This design was run with a modified .lib file in place of the original IHP SG13G2 PDK's. Gate delays, capacitances and power were changed (see the excerpt below), so these are not the results of the original IHP SG13G2. The PDK's .lef, .gds and wire RC files are unchanged.

==> src/rtl/sonic_rc_update_ctrl.sv <==
// rtl/sonic_rc_update_ctrl.sv - RC-update sequencer: trigger collection, one pending request,
// and the START_TX/MWR_REQ/MWR_DV walk of the write engine over the PCIe transmit handshake.
module sonic_rc_update_ctrl #(
   parameter int unsigned START_TX        = 0,
   parameter int unsigned MWR_REQ         = 1,
   parameter int unsigned MWR_DV          = 2,
   parameter int unsigned IDLE            = 3,
   parameter int unsigned BYTE_THRESH     = 1024,
   parameter int unsigned COALESCE_CYCLES = 256,
   parameter int unsigned HOLDOFF_CYCLES  = 16
) (
   input  logic        clk_in,
   input  logic        reset,
   input  logic        init,
   input  logic        enable,
   input  logic        cmd_done,
   input  logic [23:0] byte_ready,
   input  logic        tx_sel,
   input  logic        tx_ready,
   input  logic        tx_ack,
   input  logic        tx_ws,
   input  logic        tx_dv,
   output logic [31:0] cstate,
   output logic [31:0] nstate,
   output logic        pending,
   output logic        irq_sent,
   output logic [31:0] irq_count
);

   typedef enum logic [1:0] {
      ST_START_TX = 2'd0,
      ST_MWR_REQ  = 2'd1,
      ST_MWR_DV   = 2'd2,
      ST_IDLE     = 2'd3
   } state_t;

   localparam logic [15:0] COAL_MAX  = COALESCE_CYCLES[15:0];
   localparam logic [7:0]  HOLD_INIT = HOLDOFF_CYCLES[7:0];

   // Internal encoding is fixed; the externally visible codes follow the parameters.
   function automatic logic [31:0] state_code(input state_t s);
      logic [31:0] code;
      case (s)
         ST_START_TX: code = START_TX;
         ST_MWR_REQ:  code = MWR_REQ;
         ST_MWR_DV:   code = MWR_DV;
         default:     code = IDLE;
      endcase
      return code;
   endfunction

   state_t      state_q, state_d;
   logic        pending_q, pending_d;
   logic        irq_sent_q, irq_sent_d;
   logic [31:0] irq_count_q, irq_count_d;
   logic [15:0] coal_q, coal_d;
   logic [7:0]  hold_q, hold_d;

   logic trigger;
   logic done;

   always_comb begin
      trigger     = cmd_done
                    || ({8'd0, byte_ready} >= BYTE_THRESH)
                    || (coal_q == COAL_MAX);
      done        = (state_q == ST_MWR_DV) && tx_dv && !tx_ws;

      state_d     = state_q;
      pending_d   = trigger || (pending_q && !done);
      irq_sent_d  = done;
      irq_count_d = irq_count_q + {31'd0, done};
      coal_d      = coal_q;
      hold_d      = hold_q;

      case (state_q)
         ST_IDLE: begin
            if (pending_q && enable && (hold_q == 8'd0)) begin
               state_d = ST_START_TX;
            end
         end
         ST_START_TX: begin
            if (!enable) begin
               state_d = ST_IDLE;
            end else if (tx_sel && tx_ready) begin
               state_d = ST_MWR_REQ;
            end
         end
         ST_MWR_REQ: begin
            if (tx_ack) begin
               state_d = ST_MWR_DV;
            end
         end
         ST_MWR_DV: begin
            if (done) begin
               state_d = ST_IDLE;
            end
         end
         default: state_d = ST_IDLE;
      endcase

      // Timer only runs while no update is owed, so it measures the wait of unserved bytes.
      if ((byte_ready == 24'd0) || irq_sent_q) begin
         coal_d = 16'd0;
      end else if (!pending_q && (coal_q < COAL_MAX)) begin
         coal_d = coal_q + 16'd1;
      end

      if (done) begin
         hold_d = HOLD_INIT;
      end else if ((state_q == ST_IDLE) && (hold_q != 8'd0)) begin
         hold_d = hold_q - 8'd1;
      end

      if (init) begin
         state_d     = ST_IDLE;
         pending_d   = 1'b0;
         irq_sent_d  = 1'b0;
         irq_count_d = 32'd0;
         coal_d      = 16'd0;
         hold_d      = 8'd0;
      end
   end

   always_ff @(posedge clk_in or posedge reset) begin
      if (reset) begin
         state_q     <= ST_IDLE;
         pending_q   <= 1'b0;
         irq_sent_q  <= 1'b0;
         irq_count_q <= 32'd0;
         coal_q      <= 16'd0;
         hold_q      <= 8'd0;
      end else begin
         state_q     <= state_d;
         pending_q   <= pending_d;
         irq_sent_q  <= irq_sent_d;
         irq_count_q <= irq_count_d;
         coal_q      <= coal_d;
         hold_q      <= hold_d;
      end
   end

   assign cstate    = state_code(state_q);
   assign nstate    = state_code(state_d);
   assign pending   = pending_q;
   assign irq_sent  = irq_sent_q;
   assign irq_count = irq_count_q;

endmodule

==> config.mk <==
export PLATFORM = ihp-sg13g2
export DESIGN_NAME = sonic_rc_update_ctrl
export DESIGN_NICKNAME = d
export VERILOG_FILES = /design/src/rtl/sonic_rc_update_ctrl.sv
export SDC_FILE = /design/constraint.sdc
export NUM_CORES = 1
export LEC_CHECK = 0
export BUFFER_PORTS_ARGS = -buffer_cell sg13g2_buf_2
export CORE_UTILIZATION = 51
export CTS_CLUSTER_SIZE = 8
export DETAILED_ROUTE_END_ITERATION = 10
export LIB_FILES = /design/modified/sg13g2_stdcell_typ_1p20V_25C.lib
export PLACE_DENSITY = 0.84
export SLEW_MARGIN = 20
export SYNTH_ARGS = -nofsm -noshare
export SYNTH_HDL_FRONTEND = slang
export SYNTH_SLANG_ARGS = --single-unit
==> constraint.sdc <==
create_clock -name clk_in -period 2.5 [get_ports clk_in]
set_clock_uncertainty 0.15 [all_clocks]
set_input_delay 0.5 -clock clk_in [delete_from_list [all_inputs] [get_ports clk_in]]
set_output_delay 0.5 -clock clk_in [all_outputs]
set_load 0.05 [all_outputs]
==> ihp-sg13g2_excerpts/config.mk <==
# Some lines of ihp-sg13g2/config.mk
# The design's config.mk overrides what is set with ?=.
export DONT_USE_CELLS += \
sg13g2_lgcp_1 \
sg13g2_sighold \
sg13g2_slgcp_1 \
sg13g2_dfrbp_2
export CORE_MARGIN ?= 17.5
export PLACE_DENSITY ?= 0.65
export MIN_ROUTING_LAYER    ?= Metal2
export MAX_ROUTING_LAYER    ?= Metal5
==> ihp-sg13g2_excerpts/tech.lef <==
# Some lines of ihp-sg13g2/lef/sg13g2_tech.lef
LAYER Metal1
  TYPE ROUTING ;
  DIRECTION HORIZONTAL ;
  PITCH 0.42 ;
  WIDTH 0.16 ;
END Metal1
LAYER Metal2
  TYPE ROUTING ;
  DIRECTION VERTICAL ;
  PITCH 0.48 ;
  WIDTH 0.20 ;
END Metal2
LAYER Metal3
  TYPE ROUTING ;
  DIRECTION HORIZONTAL ;
  PITCH 0.42 ;
  WIDTH 0.20 ;
END Metal3
LAYER Metal4
  TYPE ROUTING ;
  DIRECTION VERTICAL ;
  PITCH 0.48 ;
  WIDTH 0.20 ;
END Metal4
LAYER Metal5
  TYPE ROUTING ;
  DIRECTION HORIZONTAL ;
  PITCH 0.42 ;
  WIDTH 0.20 ;
END Metal5
# Some lines of ihp-sg13g2/lef/sg13g2_stdcell.lef
SITE CoreSite
  CLASS CORE ;
  SIZE 0.48 BY 3.78 ;
END CoreSite
==> ihp-sg13g2_excerpts/setRC.tcl <==
# Some lines of ihp-sg13g2/setRC.tcl
# kohm/um and pF/um, for estimates until the routed wires are extracted.
set_layer_rc -layer Metal2 -resistance 2.53519E-03 -capacitance 1.69121E-04
set_layer_rc -layer Metal3 -resistance 1.54329E-03 -capacitance 1.82832E-04
set_layer_rc -layer Metal4 -resistance 6.31424E-04 -capacitance 1.66454E-04
set_layer_rc -layer Metal5 -resistance 6.84051E-04 -capacitance 8.57431E-05
set_wire_rc -signal -resistance 2.07259E-03 -capacitance 1.73072E-04
set_wire_rc -clock -resistance 2.48603E-03 -capacitance 1.44812E-04
==> ihp-sg13g2_excerpts/modified/cells.lib <==
/* modified .lib (not the original values) */
/* Excerpt of the modified library that the flow read. Cells: for some kinds of gate, the type with
   the most instances after synthesis (run 1). It also covers part of the worst setup path after
   synthesis (run 1). Delay tables are given for some arcs of that path, cut to the rows and columns
   near its slews and loads. Of an arc's conditions, only those that set its delay on the path are
   kept. The other tables are samples, cut to their first index points. Everything else is left out.
   */
/* /design/modified/sg13g2_stdcell_typ_1p20V_25C.lib (modified) */
library (sg13g2_stdcell_typ_1p20V_25C) {
  delay_model : table_lookup;
  capacitive_load_unit (1,pf);
  leakage_power_unit : "1pW";
  time_unit : "1ns";
  voltage_unit : "1V";
  input_threshold_pct_fall : 50;
  input_threshold_pct_rise : 50;
  nom_voltage : 1.2;
  output_threshold_pct_fall : 50;
  output_threshold_pct_rise : 50;
  slew_lower_threshold_pct_fall : 20;
  slew_lower_threshold_pct_rise : 20;
  slew_upper_threshold_pct_fall : 80;
  slew_upper_threshold_pct_rise : 80;
  power_lut_template (POWER_7x7ds1) {
    variable_1 : input_transition_time;
    variable_2 : total_output_net_capacitance;
  }
  lu_table_template (TIMING_DELAY_7x7ds1) {
    variable_1 : input_net_transition;
    variable_2 : total_output_net_capacitance;
  }
  power_lut_template (passive_POWER_7x1ds1) {
    variable_1 : input_transition_time;
  }
  cell (sg13g2_a21oi_1) {
    area : 9.072;
    cell_leakage_power : 272.455;
    pin (Y) {
      direction : "output";
      function : "!((A1*A2)+B1)";
    }
    pin (A1) {
      direction : "input";
      capacitance : 0.00316462;
    }
    pin (A2) {
      direction : "input";
      capacitance : 0.00320196;
    }
    pin (B1) {
      direction : "input";
      capacitance : 0.0030222;
    }
  }
  cell (sg13g2_a221oi_1) {
    area : 14.5152;
    pin (Y) {
      direction : "output";
      function : "!((A1*A2)+(B1*B2)+C1)";
      timing () {
        related_pin : "C1";
        timing_sense : negative_unate;
        timing_type : combinational;
        when : "(!A1 * !A2 * B1 * !B2)";
        cell_rise (TIMING_DELAY_7x7ds1) {
          index_1 ("0.0186, 0.0966, 0.174, 0.3294");
          index_2 ("0.001, 0.0234, 0.039");
          values ( \
            "0.0638772, 0.239279, 0.358782", \
            "0.0936951, 0.273189, 0.393215", \
            "0.114757, 0.306859, 0.426763", \
            "0.144058, 0.371434, 0.497141" \
          );
        }
      }
    }
    pin (A1) {
      direction : "input";
      capacitance : 0.00311488;
    }
    pin (A2) {
      direction : "input";
      capacitance : 0.00315259;
    }
    pin (B1) {
      direction : "input";
      capacitance : 0.00307076;
    }
    pin (B2) {
      direction : "input";
      capacitance : 0.00317162;
    }
    pin (C1) {
      direction : "input";
      capacitance : 0.0029987;
    }
  }
  cell (sg13g2_and2_1) {
    area : 9.072;
    cell_leakage_power : 159.628;
    pin (X) {
      direction : "output";
      function : "(A*B)";
      timing () {
        related_pin : "A";
        timing_sense : positive_unate;
        timing_type : combinational;
        cell_rise (TIMING_DELAY_7x7ds1) {
          index_1 ("0.0186, 0.0966, 0.174");
          index_2 ("0.001, 0.0234, 0.039");
          values ( \
            "0.0696124, 0.141836, 0.187724", \
            "0.103412, 0.176657, 0.222466", \
            "0.125592, 0.199705, 0.24575" \
          );
        }
      }
    }
    pin (A) {
      direction : "input";
      capacitance : 0.00254256;
    }
    pin (B) {
      direction : "input";
      capacitance : 0.00253612;
    }
  }
  cell (sg13g2_buf_1) {
    area : 7.2576;
    cell_leakage_power : 118.039;
    pin (X) {
      direction : "output";
      function : "A";
      timing () {
        related_pin : "A";
        timing_sense : positive_unate;
        timing_type : combinational;
        cell_rise (TIMING_DELAY_7x7ds1) {
          index_1 ("0.0186, 0.0966");
          index_2 ("0.001, 0.0234, 0.039");
          values ( \
            "0.0611321, 0.141837, 0.195436", \
            "0.102058, 0.18355, 0.237236" \
          );
        }
      }
      internal_power () {
        related_pin : "A";
        rise_power (POWER_7x7ds1) {
          index_1 ("0.0186, 0.0966, 0.174");
          index_2 ("0.001, 0.0234");
          values ( \
            "0.00537155, 0.00575695", \
            "0.00511647, 0.00543236", \
            "0.00515218, 0.00538392" \
          );
        }
      }
    }
    pin (A) {
      direction : "input";
      capacitance : 0.00233129;
    }
  }
  cell (sg13g2_dfrbpq_1) {
    area : 48.9888;
    cell_leakage_power : 755.564;
    pin (Q) {
      direction : "output";
      function : "IQ";
      timing () {
        related_pin : "CLK";
        timing_sense : non_unate;
        timing_type : rising_edge;
        cell_rise (TIMING_DELAY_7x7ds1) {
          index_1 ("0.0186, 0.0966");
          index_2 ("0.001, 0.0234");
          values ( \
            "0.179759, 0.254789", \
            "0.222965, 0.298657" \
          );
        }
      }
    }
    pin (CLK) {
      direction : "input";
      capacitance : 0.0034621;
      internal_power () {
        rise_power (passive_POWER_7x1ds1) {
          index_1 ("0.0186, 0.0966");
          values ( \
            "0.0163493, 0.0157775" \
          );
        }
      }
    }
    pin (D) {
      direction : "input";
      capacitance : 0.00177452;
    }
    pin (RESET_B) {
      direction : "input";
      capacitance : 0.00635832;
    }
    ff (IQ,IQN) {
      clear : "RESET_B'";
      clocked_on : "CLK";
      next_state : "D";
    }
  }
  cell (sg13g2_inv_1) {
    area : 5.4432;
    cell_leakage_power : 103.325;
    pin (Y) {
      direction : "output";
      function : "!(A)";
      timing () {
        related_pin : "A";
        timing_sense : negative_unate;
        timing_type : combinational;
        cell_rise (TIMING_DELAY_7x7ds1) {
          index_1 ("0.0186, 0.0966");
          index_2 ("0.001, 0.0234");
          values ( \
            "0.0195365, 0.0806521", \
            "0.0378417, 0.12101" \
          );
        }
      }
    }
    pin (A) {
      direction : "input";
      capacitance : 0.0040431;
    }
  }
  cell (sg13g2_nand2_1) {
    area : 7.2576;
    cell_leakage_power : 92.62;
    pin (Y) {
      direction : "output";
      function : "!(A*B)";
      timing () {
        related_pin : "B";
        timing_sense : negative_unate;
        timing_type : combinational;
        cell_fall (TIMING_DELAY_7x7ds1) {
          index_1 ("0.0966, 0.174");
          index_2 ("0.001, 0.0234");
          values ( \
            "0.0656638, 0.181566", \
            "0.0813683, 0.215995" \
          );
        }
      }
    }
    pin (A) {
      direction : "input";
      capacitance : 0.00320338;
    }
    pin (B) {
      direction : "input";
      capacitance : 0.00330571;
    }
  }
  cell (sg13g2_nand2b_1) {
    area : 9.072;
    pin (Y) {
      direction : "output";
      function : "!(!A_N*B)";
      timing () {
        related_pin : "A_N";
        timing_sense : positive_unate;
        timing_type : combinational;
        cell_rise (TIMING_DELAY_7x7ds1) {
          index_1 ("0.0186, 0.0966, 0.174");
          index_2 ("0.001, 0.0234");
          values ( \
            "0.0572989, 0.129319", \
            "0.0939852, 0.166634", \
            "0.117123, 0.190435" \
          );
        }
      }
      timing () {
        related_pin : "B";
        timing_sense : negative_unate;
        timing_type : combinational;
        cell_fall (TIMING_DELAY_7x7ds1) {
          index_1 ("0.0966, 0.174");
          index_2 ("0.0234, 0.039, 0.0648, 0.108");
          values ( \
            "0.184763, 0.256132, 0.372762, 0.567492", \
            "0.218714, 0.293639, 0.411906, 0.60699" \
          );
        }
      }
    }
    pin (A_N) {
      direction : "input";
      capacitance : 0.00248882;
    }
    pin (B) {
      direction : "input";
      capacitance : 0.00335816;
    }
  }
  cell (sg13g2_nor2_1) {
    area : 7.2576;
    cell_leakage_power : 179.115;
    pin (Y) {
      direction : "output";
      function : "!(A+B)";
      timing () {
        related_pin : "A";
        timing_sense : negative_unate;
        timing_type : combinational;
        cell_rise (TIMING_DELAY_7x7ds1) {
          index_1 ("0.0186, 0.0966");
          index_2 ("0.001, 0.0234, 0.039");
          values ( \
            "0.0616634, 0.254188, 0.386163", \
            "0.0964476, 0.299939, 0.432358" \
          );
        }
      }
      internal_power () {
        related_pin : "B";
        rise_power (POWER_7x7ds1) {
          index_1 ("0.0186, 0.0966, 0.174");
          index_2 ("0.001, 0.0234");
          values ( \
            "0.00180351, 0.00214083", \
            "0.00173615, 0.00193633", \
            "0.00186057, 0.00191847" \
          );
        }
      }
    }
    pin (A) {
      direction : "input";
      capacitance : 0.00428736;
    }
    pin (B) {
      direction : "input";
      capacitance : 0.00411587;
    }
  }
  cell (sg13g2_o21ai_1) {
    area : 9.072;
    cell_leakage_power : 269.743;
    pin (Y) {
      direction : "output";
      function : "!((A1+A2)*B1)";
      timing () {
        related_pin : "A1";
        timing_sense : negative_unate;
        timing_type : combinational;
        cell_rise (TIMING_DELAY_7x7ds1) {
          index_1 ("0.0186, 0.0966");
          index_2 ("0.001, 0.0234");
          values ( \
            "0.0695152, 0.232572", \
            "0.0991622, 0.266273" \
          );
        }
      }
    }
    pin (A1) {
      direction : "input";
      capacitance : 0.00465274;
    }
    pin (A2) {
      direction : "input";
      capacitance : 0.00461003;
    }
    pin (B1) {
      direction : "input";
      capacitance : 0.00442929;
    }
  }
  cell (sg13g2_or2_1) {
    area : 9.072;
    pin (X) {
      direction : "output";
      function : "(A+B)";
      timing () {
        related_pin : "B";
        timing_sense : positive_unate;
        timing_type : combinational;
        cell_rise (TIMING_DELAY_7x7ds1) {
          index_1 ("0.0186, 0.0966");
          index_2 ("0.001, 0.0234, 0.039");
          values ( \
            "0.0568879, 0.128419, 0.175644", \
            "0.0941374, 0.166429, 0.213813" \
          );
        }
      }
    }
    pin (A) {
      direction : "input";
      capacitance : 0.00288844;
    }
    pin (B) {
      direction : "input";
      capacitance : 0.00268763;
    }
  }
  cell (sg13g2_or3_1) {
    area : 12.7008;
    cell_leakage_power : 197.515;
    pin (X) {
      direction : "output";
      function : "(A+B+C)";
    }
    pin (A) {
      direction : "input";
      capacitance : 0.00303525;
    }
    pin (B) {
      direction : "input";
      capacitance : 0.00295733;
    }
    pin (C) {
      direction : "input";
      capacitance : 0.0028116;
    }
  }
  cell (sg13g2_tielo) {
    area : 7.2576;
    cell_leakage_power : 96.6062;
    pin (L_LO) {
      direction : "output";
      function : "0";
    }
  }
  cell (sg13g2_xnor2_1) {
    area : 14.5152;
    cell_leakage_power : 299.941;
    pin (Y) {
      direction : "output";
      function : "!(A^B)";
      timing () {
        related_pin : "A";
        timing_sense : non_unate;
        timing_type : combinational;
        cell_rise (TIMING_DELAY_7x7ds1) {
          index_1 ("0.0186, 0.0966");
          index_2 ("0.001, 0.0234, 0.039");
          values ( \
            "0.0478686, 0.164045, 0.243185", \
            "0.0721053, 0.192353, 0.271814" \
          );
        }
      }
    }
    pin (A) {
      direction : "input";
      capacitance : 0.00747698;
    }
    pin (B) {
      direction : "input";
      capacitance : 0.00676745;
    }
  }
}
(results with the modified .lib)
== Word level (Yosys, flattened, before mapping) ==
Index checks and enable logic that the tools add are counted.
Word-level totals
  input port bits: 34
  register bits after elaboration: 60
  output and inout bits: 98
Operators by class
  reductions and logical operators: 22
  order comparisons: 2
  muxes and demuxes: 18
  $add $sub $neg: 3
  equal/unequal tests: 6
Operator list (number)
  $mux W16: 3
  $add A32 B1 Y32: 1
  $mux W32: 1
  $ge A24 B11 Y1 const B: 1
  $logic_not A24 Y1: 1
  $mux W8: 3
  $add A16 B1 Y16 const B: 1
  $eq A16 B9 Y1 const B: 1
  $lt A16 B9 Y1 const B: 1
  $mux W2: 6
  $pmux W2 S3: 2
  $logic_and A1 B1 Y1: 8
  $logic_not A8 Y1: 1
  $pmux W2 S4: 1
  $reduce_bool A8 Y1: 1
  $sub A8 B1 Y8 const B: 1
  $eq A2 B2 Y1 const B: 3
  $reduce_bool A3 Y1: 2
  $eq A2 B1 Y1 const B: 2
  $logic_not A2 Y1: 2
  $logic_or A1 B1 Y1: 4
  $logic_not A1 Y1: 3
  $mux W1: 2

== Longest topological paths before layout ==
Gate-level depths: netlist (run 1).
  word-level depth: 8
  mapped depth: 7
  mapped depth without buffers: 5

== Worst setup path after synthesis (run 1) ==
No wires, ideal clock.
  path kind: input-to-output
  from: input tx_ws
  to: output nstate[0]
  cell stages on the path: 6
  data arrival time: 1.565 ns
  path slack: 0.285 ns
  data required time: 1.850 ns
  cell sequence: nand2b_1 -> or2_1 -> buf_1 -> nand2_1 -> a221oi_1 -> nand2b_1
On the way
  cells in the longest elaborated chain, start to end: 7
RTL lines
  start, declared: RTL line 21  | input logic tx_ws,
  $logic_not A1 Y1 *: RTL line 66  | done = (state_q == ST_MWR_DV) && tx_dv && !tx_ws;
  $logic_and A1 B1 Y1 *: RTL line 66
  $mux W2 *: RTL line 94  | if (done) begin
  $pmux W2 S4 *: RTL line 75  | case (state_q)
  $mux W2 *: RTL line 114  | if (init) begin
  $eq A2 B2 Y1 (tied with other cells): RTL line 43  | case (s)
  $pmux W2 S3 *: RTL line 43
  end, declared: RTL line 24  | output logic [31:0] nstate,
Mark *: on every way between the ends. The rest lies on a longest branch, timed or not.

== Worst setup path in the final report (run 1) ==
  from: register hold_q[3]
  to: output nstate[1]
On the way
  cells in the longest elaborated chain, start to end: 7
RTL lines
  start, declared: RTL line 57  | logic [7:0] hold_q, hold_d;
  start signal, assigned: RTL line 138  | hold_q <= hold_d;
  $logic_not A8 Y1 *: RTL line 77  | if (pending_q && enable && (hold_q == 8'd0)) begin
  $logic_and A1 B1 Y1 *: RTL line 77
  $mux W2 *: RTL line 77
  $pmux W2 S4 *: RTL line 75
  $mux W2 *: RTL line 114
  $eq A2 B2 Y1 (tied with other cells): RTL line 43
  $pmux W2 S3 *: RTL line 43
Marked as above.

== Cells and area after synthesis (run 1), for the excerpt's cell types ==
Instances and area
  buf_1: number 69, total area 500.8 sq um
  dfrbpq_1: number 60, total area 2939.3 sq um
  nor2_1: number 48, total area 348.4 sq um
  xnor2_1: number 22, total area 319.3 sq um
  a21oi_1: number 18, total area 163.3 sq um
  nand2_1: number 17, total area 123.4 sq um
  inv_1: number 17, total area 92.5 sq um
  and2_1: number 12, total area 108.9 sq um
  or3_1: number 11, total area 139.7 sq um
  o21ai_1: number 10, total area 90.7 sq um
  nand2b_1: number 5, total area 45.4 sq um
  a221oi_1: number 1, total area 14.5 sq um
  or2_1: number 1, total area 9.1 sq um
  tielo: number 1, total area 7.3 sq um
  types not in the excerpt (15): number 86, total area 976.1 sq um
  total: number 378, total area 5878.6 sq um

== Worst setup path after synthesis (run 1), arc by arc ==
No wires, ideal clock.
Start of the path
  path kind: input-to-output
  arrival at the input port: 0.5000 ns
Arcs
  nand2b_1: pins A_N->Y, transitions rise->rise, input transition 0.0000 ns, output load 0.0138 pF, cell delay 0.0894 ns
  or2_1: pins B->X, transitions rise->rise, input transition 0.0740 ns, output load 0.0024 pF, cell delay 0.0877 ns
  buf_1: pins A->X, transitions rise->rise, input transition 0.0254 ns, output load 0.0318 pF, cell delay 0.1745 ns
  nand2_1: pins B->Y, transitions rise->fall, input transition 0.1694 ns, output load 0.0234 pF, cell delay 0.2137 ns
  a221oi_1: pins C1->Y, transitions fall->rise, input transition 0.1693 ns, output load 0.0067 pF, cell delay 0.1624 ns
  nand2b_1: pins B->Y, transitions rise->fall, input transition 0.1605 ns, output load 0.0500 pF, cell delay 0.3374 ns
End of the path
  data arrival time: 1.5652 ns
  data required time: 1.8500 ns
  path slack: 0.2848 ns

(results with the modified .lib)
==> metrics.txt, run 1 <==
# TYPE chip_impl_metric gauge
chip_impl_metric{name="cts-root-to-sink-buffers",unit=""} 2
chip_impl_metric{name="maxSlewHeadroom",unit=""} 0.7872
chip_impl_info{name="holdPathEnd",value="irq_sent"} 1
chip_impl_metric{name="drive_gt1_frac",unit=""} 0.2046
chip_impl_metric{name="swShare",unit=""} 0.1851
chip_impl_metric{name="cts_htree_levels",unit=""} 4
chip_impl_metric{name="cts-buffers-inserted",unit=""} 17
chip_impl_metric{name="floorplan.core_area",unit="µm²"} 11330
chip_impl_metric{name="postRouteWirelength",unit="mm"} 11.37
chip_impl_metric{name="clock_latency",unit="ps"} 420
chip_impl_metric{name="antenna_nets_post_route",unit=""} 0
chip_impl_metric{name="start_util",unit=""} 0.5189
chip_impl_metric{name="grt_antenna_before_repair",unit=""} 0
chip_impl_metric{name="grt_pass1_vias",unit=""} 2576
chip_impl_metric{name="areaGrowthSynthToFinish",unit="%"} 19.72
chip_impl_metric{name="seqPwrFrac",unit=""} 0.632
chip_impl_metric{name="finalCriticalPeriod",unit="ps"} 2342
chip_impl_info{name="final_common_cell",value="sg13g2_buf_2"} 1
chip_impl_metric{name="final_hold_viol_count",unit=""} 0
chip_impl_metric{name="comb_power_share",unit=""} 0.118
chip_impl_metric{name="die_w",unit="µm"} 142.4
chip_impl_metric{name="final-max-slew-violation-count",unit=""} 0
chip_impl_metric{name="regToRegSetupSlack",unit="ps"} 480
chip_impl_metric{name="worst_hold_path.num_cells",unit=""} 2
chip_impl_metric{name="mappedNetlistArea",unit="µm²"} 5879
chip_impl_metric{name="fmax",unit="GHz"} 0.4270
chip_impl_metric{name="finalWeightedCongestion",unit=""} 0.5422
chip_impl_metric{name="drv_fanout",unit=""} 1
chip_impl_metric{name="vias_per_cell",unit=""} 5.411
chip_impl_info{name="reg2reg_from",value="irq_count[5]"} 1
chip_impl_metric{name="number_of_rows_created_at_floorplan",unit=""} 28
chip_impl_metric{name="setup_violations",unit=""} 0
chip_impl_metric{name="timing.critical_path.fanout_max",unit=""} 4
chip_impl_metric{name="crit_arrival",unit="ps"} 1690
chip_impl_metric{name="hold_slack",unit="ps"} 168.7
chip_impl_info{name="holdCritStartpoint",value="init"} 1
chip_impl_metric{name="synthesis.yosys.warnings",unit=""} 1
chip_impl_info{name="worst_setup_end_kind",value="primary output"} 1
chip_impl_metric{name="net_switching_component_of_the_power",unit="µW"} 595.0
chip_impl_info{name="startpoint_class_of_the_critical_path",value="flop"} 1
chip_impl_metric{name="maxCapViolations",unit=""} 0
chip_impl_metric{name="antenna_cells_inserted",unit=""} 0
chip_impl_metric{name="cp.required",unit="ps"} 1850
chip_impl_metric{name="globalRouteOverflowTotal",unit=""} 0
chip_impl_metric{name="power_frac_clock",unit=""} 0.250
chip_impl_metric{name="cts.sink_count",unit=""} 60
chip_impl_info{name="hold_path_class",value="input port to flop"} 1
chip_impl_info{name="synth_area_leader_cell",value="sg13g2_dfrbpq_1"} 1
chip_impl_info{name="timing_worst_setup_path_type",value="flop to primary output"} 1
chip_impl_metric{name="wire_per_inst",unit="µm"} 23.74
chip_impl_metric{name="drt_iter0_drc",unit=""} 194
chip_impl_info{name="grt_setup_unrepaired",value="false"} 1
chip_impl_metric{name="global_route.usage.total",unit=""} 0.07635
chip_impl_info{name="synthTopCellsByArea",value="sg13g2_dfrbpq_1, sg13g2_buf_1, sg13g2_nor2_1"} 1
chip_impl_metric{name="final_nets",unit=""} 511
chip_impl_metric{name="boundaryPins",unit=""} 132
chip_impl_metric{name="setup_tns",unit="ps"} 0
chip_impl_metric{name="routed-via-count",unit=""} 2592
chip_impl_metric{name="synth_area_per_inst",unit="µm²"} 15.55
chip_impl_metric{name="post-route-drc-count",unit=""} 0
chip_impl_info{name="most-common-layout-cells",value="sg13g2_buf_2, sg13g2_tielo, sg13g2_dfrbpq_1"} 1
chip_impl_metric{name="postLayoutCellArea",unit="µm²"} 7038
chip_impl_metric{name="placedInstanceArea",unit="µm²"} 6570
chip_impl_metric{name="pin_count_of_the_biggest_net_entering_global_routing",unit=""} 17
chip_impl_metric{name="number_of_iterations_in_the_first_detailed_routing_pass",unit=""} 4
chip_impl_metric{name="timing_worst_slew_pin_value",unit="ps"} 533.5
chip_impl_metric{name="synth_top_cell_area_share",unit=""} 0.5000
chip_impl_metric{name="die_height",unit="µm"} 142.4
chip_impl_metric{name="tapcell.inserted",unit=""} 0
chip_impl_metric{name="dp_hpwl",unit="mm"} 9.094
chip_impl_info{name="worst_r2r_endpoint",value="irq_count[20]"} 1
chip_impl_metric{name="vdd.ir_drop.worst",unit="mV"} 3.596
chip_impl_info{name="cts_tree",value="built"} 1
chip_impl_metric{name="postSynthRegisterBits",unit=""} 60
chip_impl_metric{name="die_area",unit="µm²"} 20270
chip_impl_info{name="run_status",value="finished with violations"} 1
chip_impl_metric{name="netlist-cell-type-count",unit=""} 29
chip_impl_metric{name="cellInternalPower",unit="µW"} 2619
chip_impl_metric{name="cellLeakagePower",unit="µW"} 0.4895
chip_impl_metric{name="pnr_total_power",unit="µW"} 3215
chip_impl_metric{name="power_per_cell_area",unit="nW/µm²"} 456.7
chip_impl_info{name="cts-root-buf",value="sg13g2_buf_4"} 1
chip_impl_metric{name="final.period_utilization",unit=""} 0.9368
chip_impl_metric{name="buffer_ports.inserted",unit=""} 71
chip_impl_metric{name="ff2ff_path_depth",unit=""} 5
chip_impl_metric{name="clkSlewWorstSetupHoldPaths",unit="ps"} 40
chip_impl_metric{name="yosysSeqAreaShare",unit=""} 0.5000
chip_impl_metric{name="syn_inst",unit=""} 378
chip_impl_info{name="violated_checks",value="max-fanout violations"} 1
chip_impl_metric{name="grt_first_pass_wirelength",unit="mm"} 17.19
==> synth_stat cells, drive strengths merged <==
| library cell | instances |
|---|---|
| and4 | 7 |
| a21oi | 18 |
| dfrbpq | 60 |
| nor2b | 4 |
| xnor2 | 22 |
| xor2 | 13 |
| and3 | 1 |
| nand4 | 12 |
| or3 | 11 |
| or4 | 2 |
| tielo | 1 |
| a22oi | 1 |
| nand2b | 5 |
| or2 | 1 |
| nand3 | 16 |
| and2 | 12 |
| buf | 74 |
| nor3 | 12 |
| inv | 17 |
| a221oi | 1 |
| o21ai | 10 |
| nand2 | 17 |
| nand3b | 1 |
| nor4 | 12 |
| nor2 | 48 |
==> through the flow <==
| step | std cells | setup WS, ps | utilization |
|---|---|---|---|
| 6_report | 479 | 158.1 | 0.6212 |
| 3_5_place_dp | 457 | 312.7 | 0.5799 |
| 4_1_cts | 478 | 33.08 | 0.6196 |
| 5_1_grt | 479 | 9.731 | 0.6212 |
| 2_1_floorplan | 437 | 284.9 | - |
| 3_3_place_gp | 457 | 359.6 | 0.5799 |
==> layer usage <==
| layer | routed length [µm] | global-route usage |
|---|---|---|
| Metal5 | 0 | 0 |
| Metal4 | 388 | 0.001383 |
| Metal3 | 4245 | 0.1063 |
| Metal2 | 6736 | 0.2100 |
==> critical path, cell delays in order, from the launching register on <==
cell and delay (ps):
sg13g2_dfrbpq_1 250, sg13g2_nor3_1 290, sg13g2_nand3_1 180, sg13g2_inv_1 50, sg13g2_a21oi_1 130, sg13g2_or3_1 190
sg13g2_buf_2 180
==> repair_timing <==
action | 4_1_cts | 5_1_grt
setup endpoints to repair | 0 | 2
hold buffers | 0 | 0
setup buffers | 0 | 1
resized for setup | 0 | 2
==> power groups by stage <==
stage	Combinational [µW]	Clock [µW]	Sequential, µW
after detailed placement	366	0	2050
after CTS	364	818	2030
final	378	804	2030
after global placement	356	0	2050
after floorplan	312	0	2060
after global routing	408	859	2040
==> worst max path at each step <==
| stage | from | endpoint | slack, ps | cells past startpoint |
|---|---|---|---|---|
| 2_1_floorplan | tx_ws | nstate[0] | 280 | 6 |
| 3_3_place_gp | tx_ws | irq_count[10] | 360 | 7 |
| 3_5_place_dp | tx_ws | irq_count[8] | 310 | 7 |
| 4_1_cts | hold_q[5] | nstate[1] | 30 | 6 |
| 5_1_grt | hold_q[3] | nstate[1] | 10 | 6 |
| 6_report | hold_q[3] | nstate[1] | 160 | 6 |
==> final cells by class <==
type,instances,area (µm²)
fill,581,4291
sequential,60,2939
multi-input combinational,226,2299
timing repair buffer,95,821.9
clock buffer,21,450.0
tie,60,435.5
inverter,17,92.53
==> sequential cells by signal, summed over array words and instances, names as in the netlist <==
name	cells
hold_q	8
irq_sent	1
pending	1
irq_count	32
coal_q	16
state_q	2
==> cells by family after synthesis <==
kind of cell,after synthesis,share of synthesized area
buffers and inverters,91,0.1096
DFF,60,0.5000
AOI/OAI and AO/OA,30,0.04752
other,1,0.001235
and+or+nand+nor,161,0.2552
xor gates and xnor gates,35,0.08642
Note: power is estimated with default switching activity, not from simulation.
==> run 2: changes to the inputs <==
Settings changed: PLACE_DENSITY 0.84 to default, PLACE_DENSITY_LB_ADDON from default to 0.12.
(results with the modified .lib)
==> run 2 against run 1 <==
  * The flow still finishes with violations (max-fanout violations)
  * Routed wire length increased by 2.0%
  * Via count decreased by 1.1%
  * Flip-flop and latch count unchanged
  * Worst setup slack got worse by 44 ps
  * First-iteration DRC count decreased by 28%
  * Global-route usage increased by 0.15 points
  * Hold slack got worse by 13 ps
  * Critical path type unchanged
==> metrics.txt, run 2 (synthesized netlist as in run 1, its figures left out) <==
# TYPE chip_impl_metric gauge
chip_impl_info{name="run_status",value="finished with violations"} 1
chip_impl_info{name="violated_checks",value="max-fanout violations"} 1
chip_impl_metric{name="timing.critical_path.fanout_max",unit=""} 6
chip_impl_info{name="cts_tree",value="built"} 1
chip_impl_metric{name="routed-via-count",unit=""} 2564
chip_impl_info{name="hold_path_class",value="input port to flop"} 1
chip_impl_metric{name="number_of_hold_repair_buffers_added_at_the_cts_stage",unit=""} 0
chip_impl_metric{name="grt_first_pass_wirelength",unit="mm"} 17.64
chip_impl_metric{name="final_nets",unit=""} 518
chip_impl_metric{name="setup_violations",unit=""} 0
chip_impl_info{name="startpoint_class_of_the_critical_path",value="flop"} 1
chip_impl_metric{name="drt_iter0_drc",unit=""} 139
chip_impl_metric{name="crit_arrival",unit="ps"} 1740
chip_impl_metric{name="final.period_utilization",unit=""} 0.9543
chip_impl_metric{name="final-max-slew-violation-count",unit=""} 0
chip_impl_metric{name="clock_latency",unit="ps"} 420
chip_impl_metric{name="tapcell.inserted",unit=""} 0
chip_impl_metric{name="post-route-drc-count",unit=""} 0
chip_impl_metric{name="dp_hpwl",unit="mm"} 9.336
chip_impl_metric{name="cts_setup_buffers",unit=""} 0
chip_impl_metric{name="drive_gt1_frac",unit=""} 0.1975
chip_impl_metric{name="maxCapViolations",unit=""} 0
chip_impl_metric{name="timing_worst_slew_pin_value",unit="ps"} 459.9
chip_impl_metric{name="clkSlewWorstSetupHoldPaths",unit="ps"} 40
chip_impl_metric{name="setup_tns",unit="ps"} 0
chip_impl_metric{name="antenna_cells_inserted",unit=""} 0
chip_impl_metric{name="die_height",unit="µm"} 142.4
chip_impl_metric{name="cellLeakagePower",unit="µW"} 0.4714
chip_impl_metric{name="start_util",unit=""} 0.5189
chip_impl_metric{name="cts_htree_levels",unit=""} 4
chip_impl_metric{name="global_route.usage.total",unit=""} 0.07781
chip_impl_metric{name="ctsResizeCount",unit=""} 0
chip_impl_info{name="grt_setup_unrepaired",value="false"} 1
chip_impl_metric{name="pin_count_of_the_biggest_net_entering_global_routing",unit=""} 17
chip_impl_metric{name="buffer_ports.inserted",unit=""} 71
chip_impl_metric{name="die_w",unit="µm"} 142.4
chip_impl_metric{name="areaGrowthSynthToFinish",unit="%"} 20.40
chip_impl_metric{name="utilization",unit=""} 0.6248
chip_impl_info{name="worst_setup_end_kind",value="primary output"} 1
chip_impl_metric{name="critical_path.n_buffers_inverters",unit=""} 2
chip_impl_metric{name="maxSlewHeadroom",unit=""} 0.8166
chip_impl_info{name="cp_cell_sequence",value="nor3_1 -> nand3_1 -> inv_1 -> a21oi_1 -> or3_1 -> buf_2"} 1
chip_impl_metric{name="cts-root-to-sink-buffers",unit=""} 2
chip_impl_metric{name="fmax",unit="GHz"} 0.4191
chip_impl_metric{name="power_per_cell_area",unit="nW/µm²"} 454.5
chip_impl_metric{name="globalRouteOverflowTotal",unit=""} 0
chip_impl_metric{name="vias_per_cell",unit=""} 5.276
chip_impl_metric{name="finalWeightedCongestion",unit=""} 0.5582
chip_impl_metric{name="number_of_rows_created_at_floorplan",unit=""} 28
chip_impl_metric{name="number_of_iterations_in_the_first_detailed_routing_pass",unit=""} 4
chip_impl_metric{name="cp.required",unit="ps"} 1850
chip_impl_metric{name="vdd.ir_drop.worst",unit="mV"} 7.249
chip_impl_info{name="timing_worst_setup_path_type",value="flop to primary output"} 1
chip_impl_metric{name="cts-buffers-inserted",unit=""} 17
chip_impl_metric{name="boundaryPins",unit=""} 132
chip_impl_info{name="cell_type_of_the_slowest_stage_on_the_worst_timing_path",value="sg13g2_nor3_1"} 1
chip_impl_metric{name="cts.sink_count",unit=""} 60
chip_impl_metric{name="grt_pass1_vias",unit=""} 2645
chip_impl_metric{name="finalCriticalPeriod",unit="ps"} 2386
chip_impl_metric{name="slowest_cell_delay_on_critical_path",unit="ps"} 290
chip_impl_metric{name="wire_per_inst",unit="µm"} 23.86
chip_impl_metric{name="grt_antenna_before_repair",unit=""} 0
chip_impl_metric{name="final_hold_viol_count",unit=""} 0
chip_impl_metric{name="postRouteWirelength",unit="mm"} 11.60
chip_impl_info{name="final_common_cell",value="sg13g2_buf_2"} 1
chip_impl_metric{name="die_area",unit="µm²"} 20270
chip_impl_metric{name="largest_reg_flops",unit=""} 32
chip_impl_metric{name="antenna_nets_post_route",unit=""} 0
chip_impl_info{name="critical-path-top-delay-family",value="simple AND/OR/NAND/NOR gates"} 1
chip_impl_metric{name="drv_fanout",unit=""} 1
chip_impl_info{name="most-common-layout-cells",value="sg13g2_buf_2, sg13g2_tielo, sg13g2_dfrbpq_1"} 1
chip_impl_info{name="cts-root-buf",value="sg13g2_buf_4"} 1
chip_impl_metric{name="floorplan.core_area",unit="µm²"} 11330
[run 2: changes by cell type in the layout (fill, tap and decap cells not counted)]
cell	change
sg13g2_nor3_1	+1
sg13g2_nand2_1	+1
sg13g2_buf_1	+7
sg13g2_nand2_2	-1
sg13g2_nor3_2	-1
[run 2: cell type report]
| type | instances | area [µm²] |
|---|---|---|
| multi-input combinational | 226 | 2288 |
| clock buffer | 21 | 450.0 |
| tie | 60 | 435.5 |
| inverter | 17 | 92.53 |
| sequential | 60 | 2939 |
| timing repair buffer | 102 | 872.7 |
| fill | 614 | 4251 |
[run 2: worst paths after layout]
kind | slack (ps) | endpoint | startpoint | depth (start not counted)
setup / recovery | 110 | nstate[1] | hold_q[5] | 6
hold / removal | 160 | state_q[1] | init | 2
setup reg to reg | 550 | irq_count[8] | state_q[0] | 7
hold reg to reg | 170 | coal_q[11] | coal_q[11] | 1
max in group asynchronous | 1260 | state_q[1] | reset | 4
min in group asynchronous | 450 | irq_count[3] | reset | 3
[run 2: layer usage]
layer | track usage | wire (µm) | part of all wire
Metal2 | 0.2015 | 6681 | 0.58
Metal3 | 0.1191 | 4765 | 0.41
Metal5 | 0 | 0 | 0
Metal4 | 0 | 150 | 0.013
[run 2: metrics by stage]
step	power, µW	instances	instance area, µm²	setup slack [ps]	hold WS (ps)
detailed placement	2421	464	6621	334.3	158.8
global route	3319	486	7078	11.26	149.4
finish	3217	486	7078	114.2	156.0
floorplan	2368	437	6307	284.9	144.6
global placement	2417	464	6621	402.1	156.7
CTS	3226	485	7071	48.68	143.4
[run 2: worst register-to-register path, stage by stage, from the launching register on]
cell and delay (ps):
sg13g2_dfrbpq_1 300, sg13g2_nand2b_1 200, sg13g2_nor4_2 290, sg13g2_buf_1 220
sg13g2_buf_1 250, sg13g2_nand4_1 200, sg13g2_xor2_1 130, sg13g2_nor2_1 80
[run 2: power by group]
part           switching [µW]  total [µW]  internal, µW
clock                     300         811           511
sequential               30.5        2030          2000
combinational             267         377           110
total                     597        3220          2620
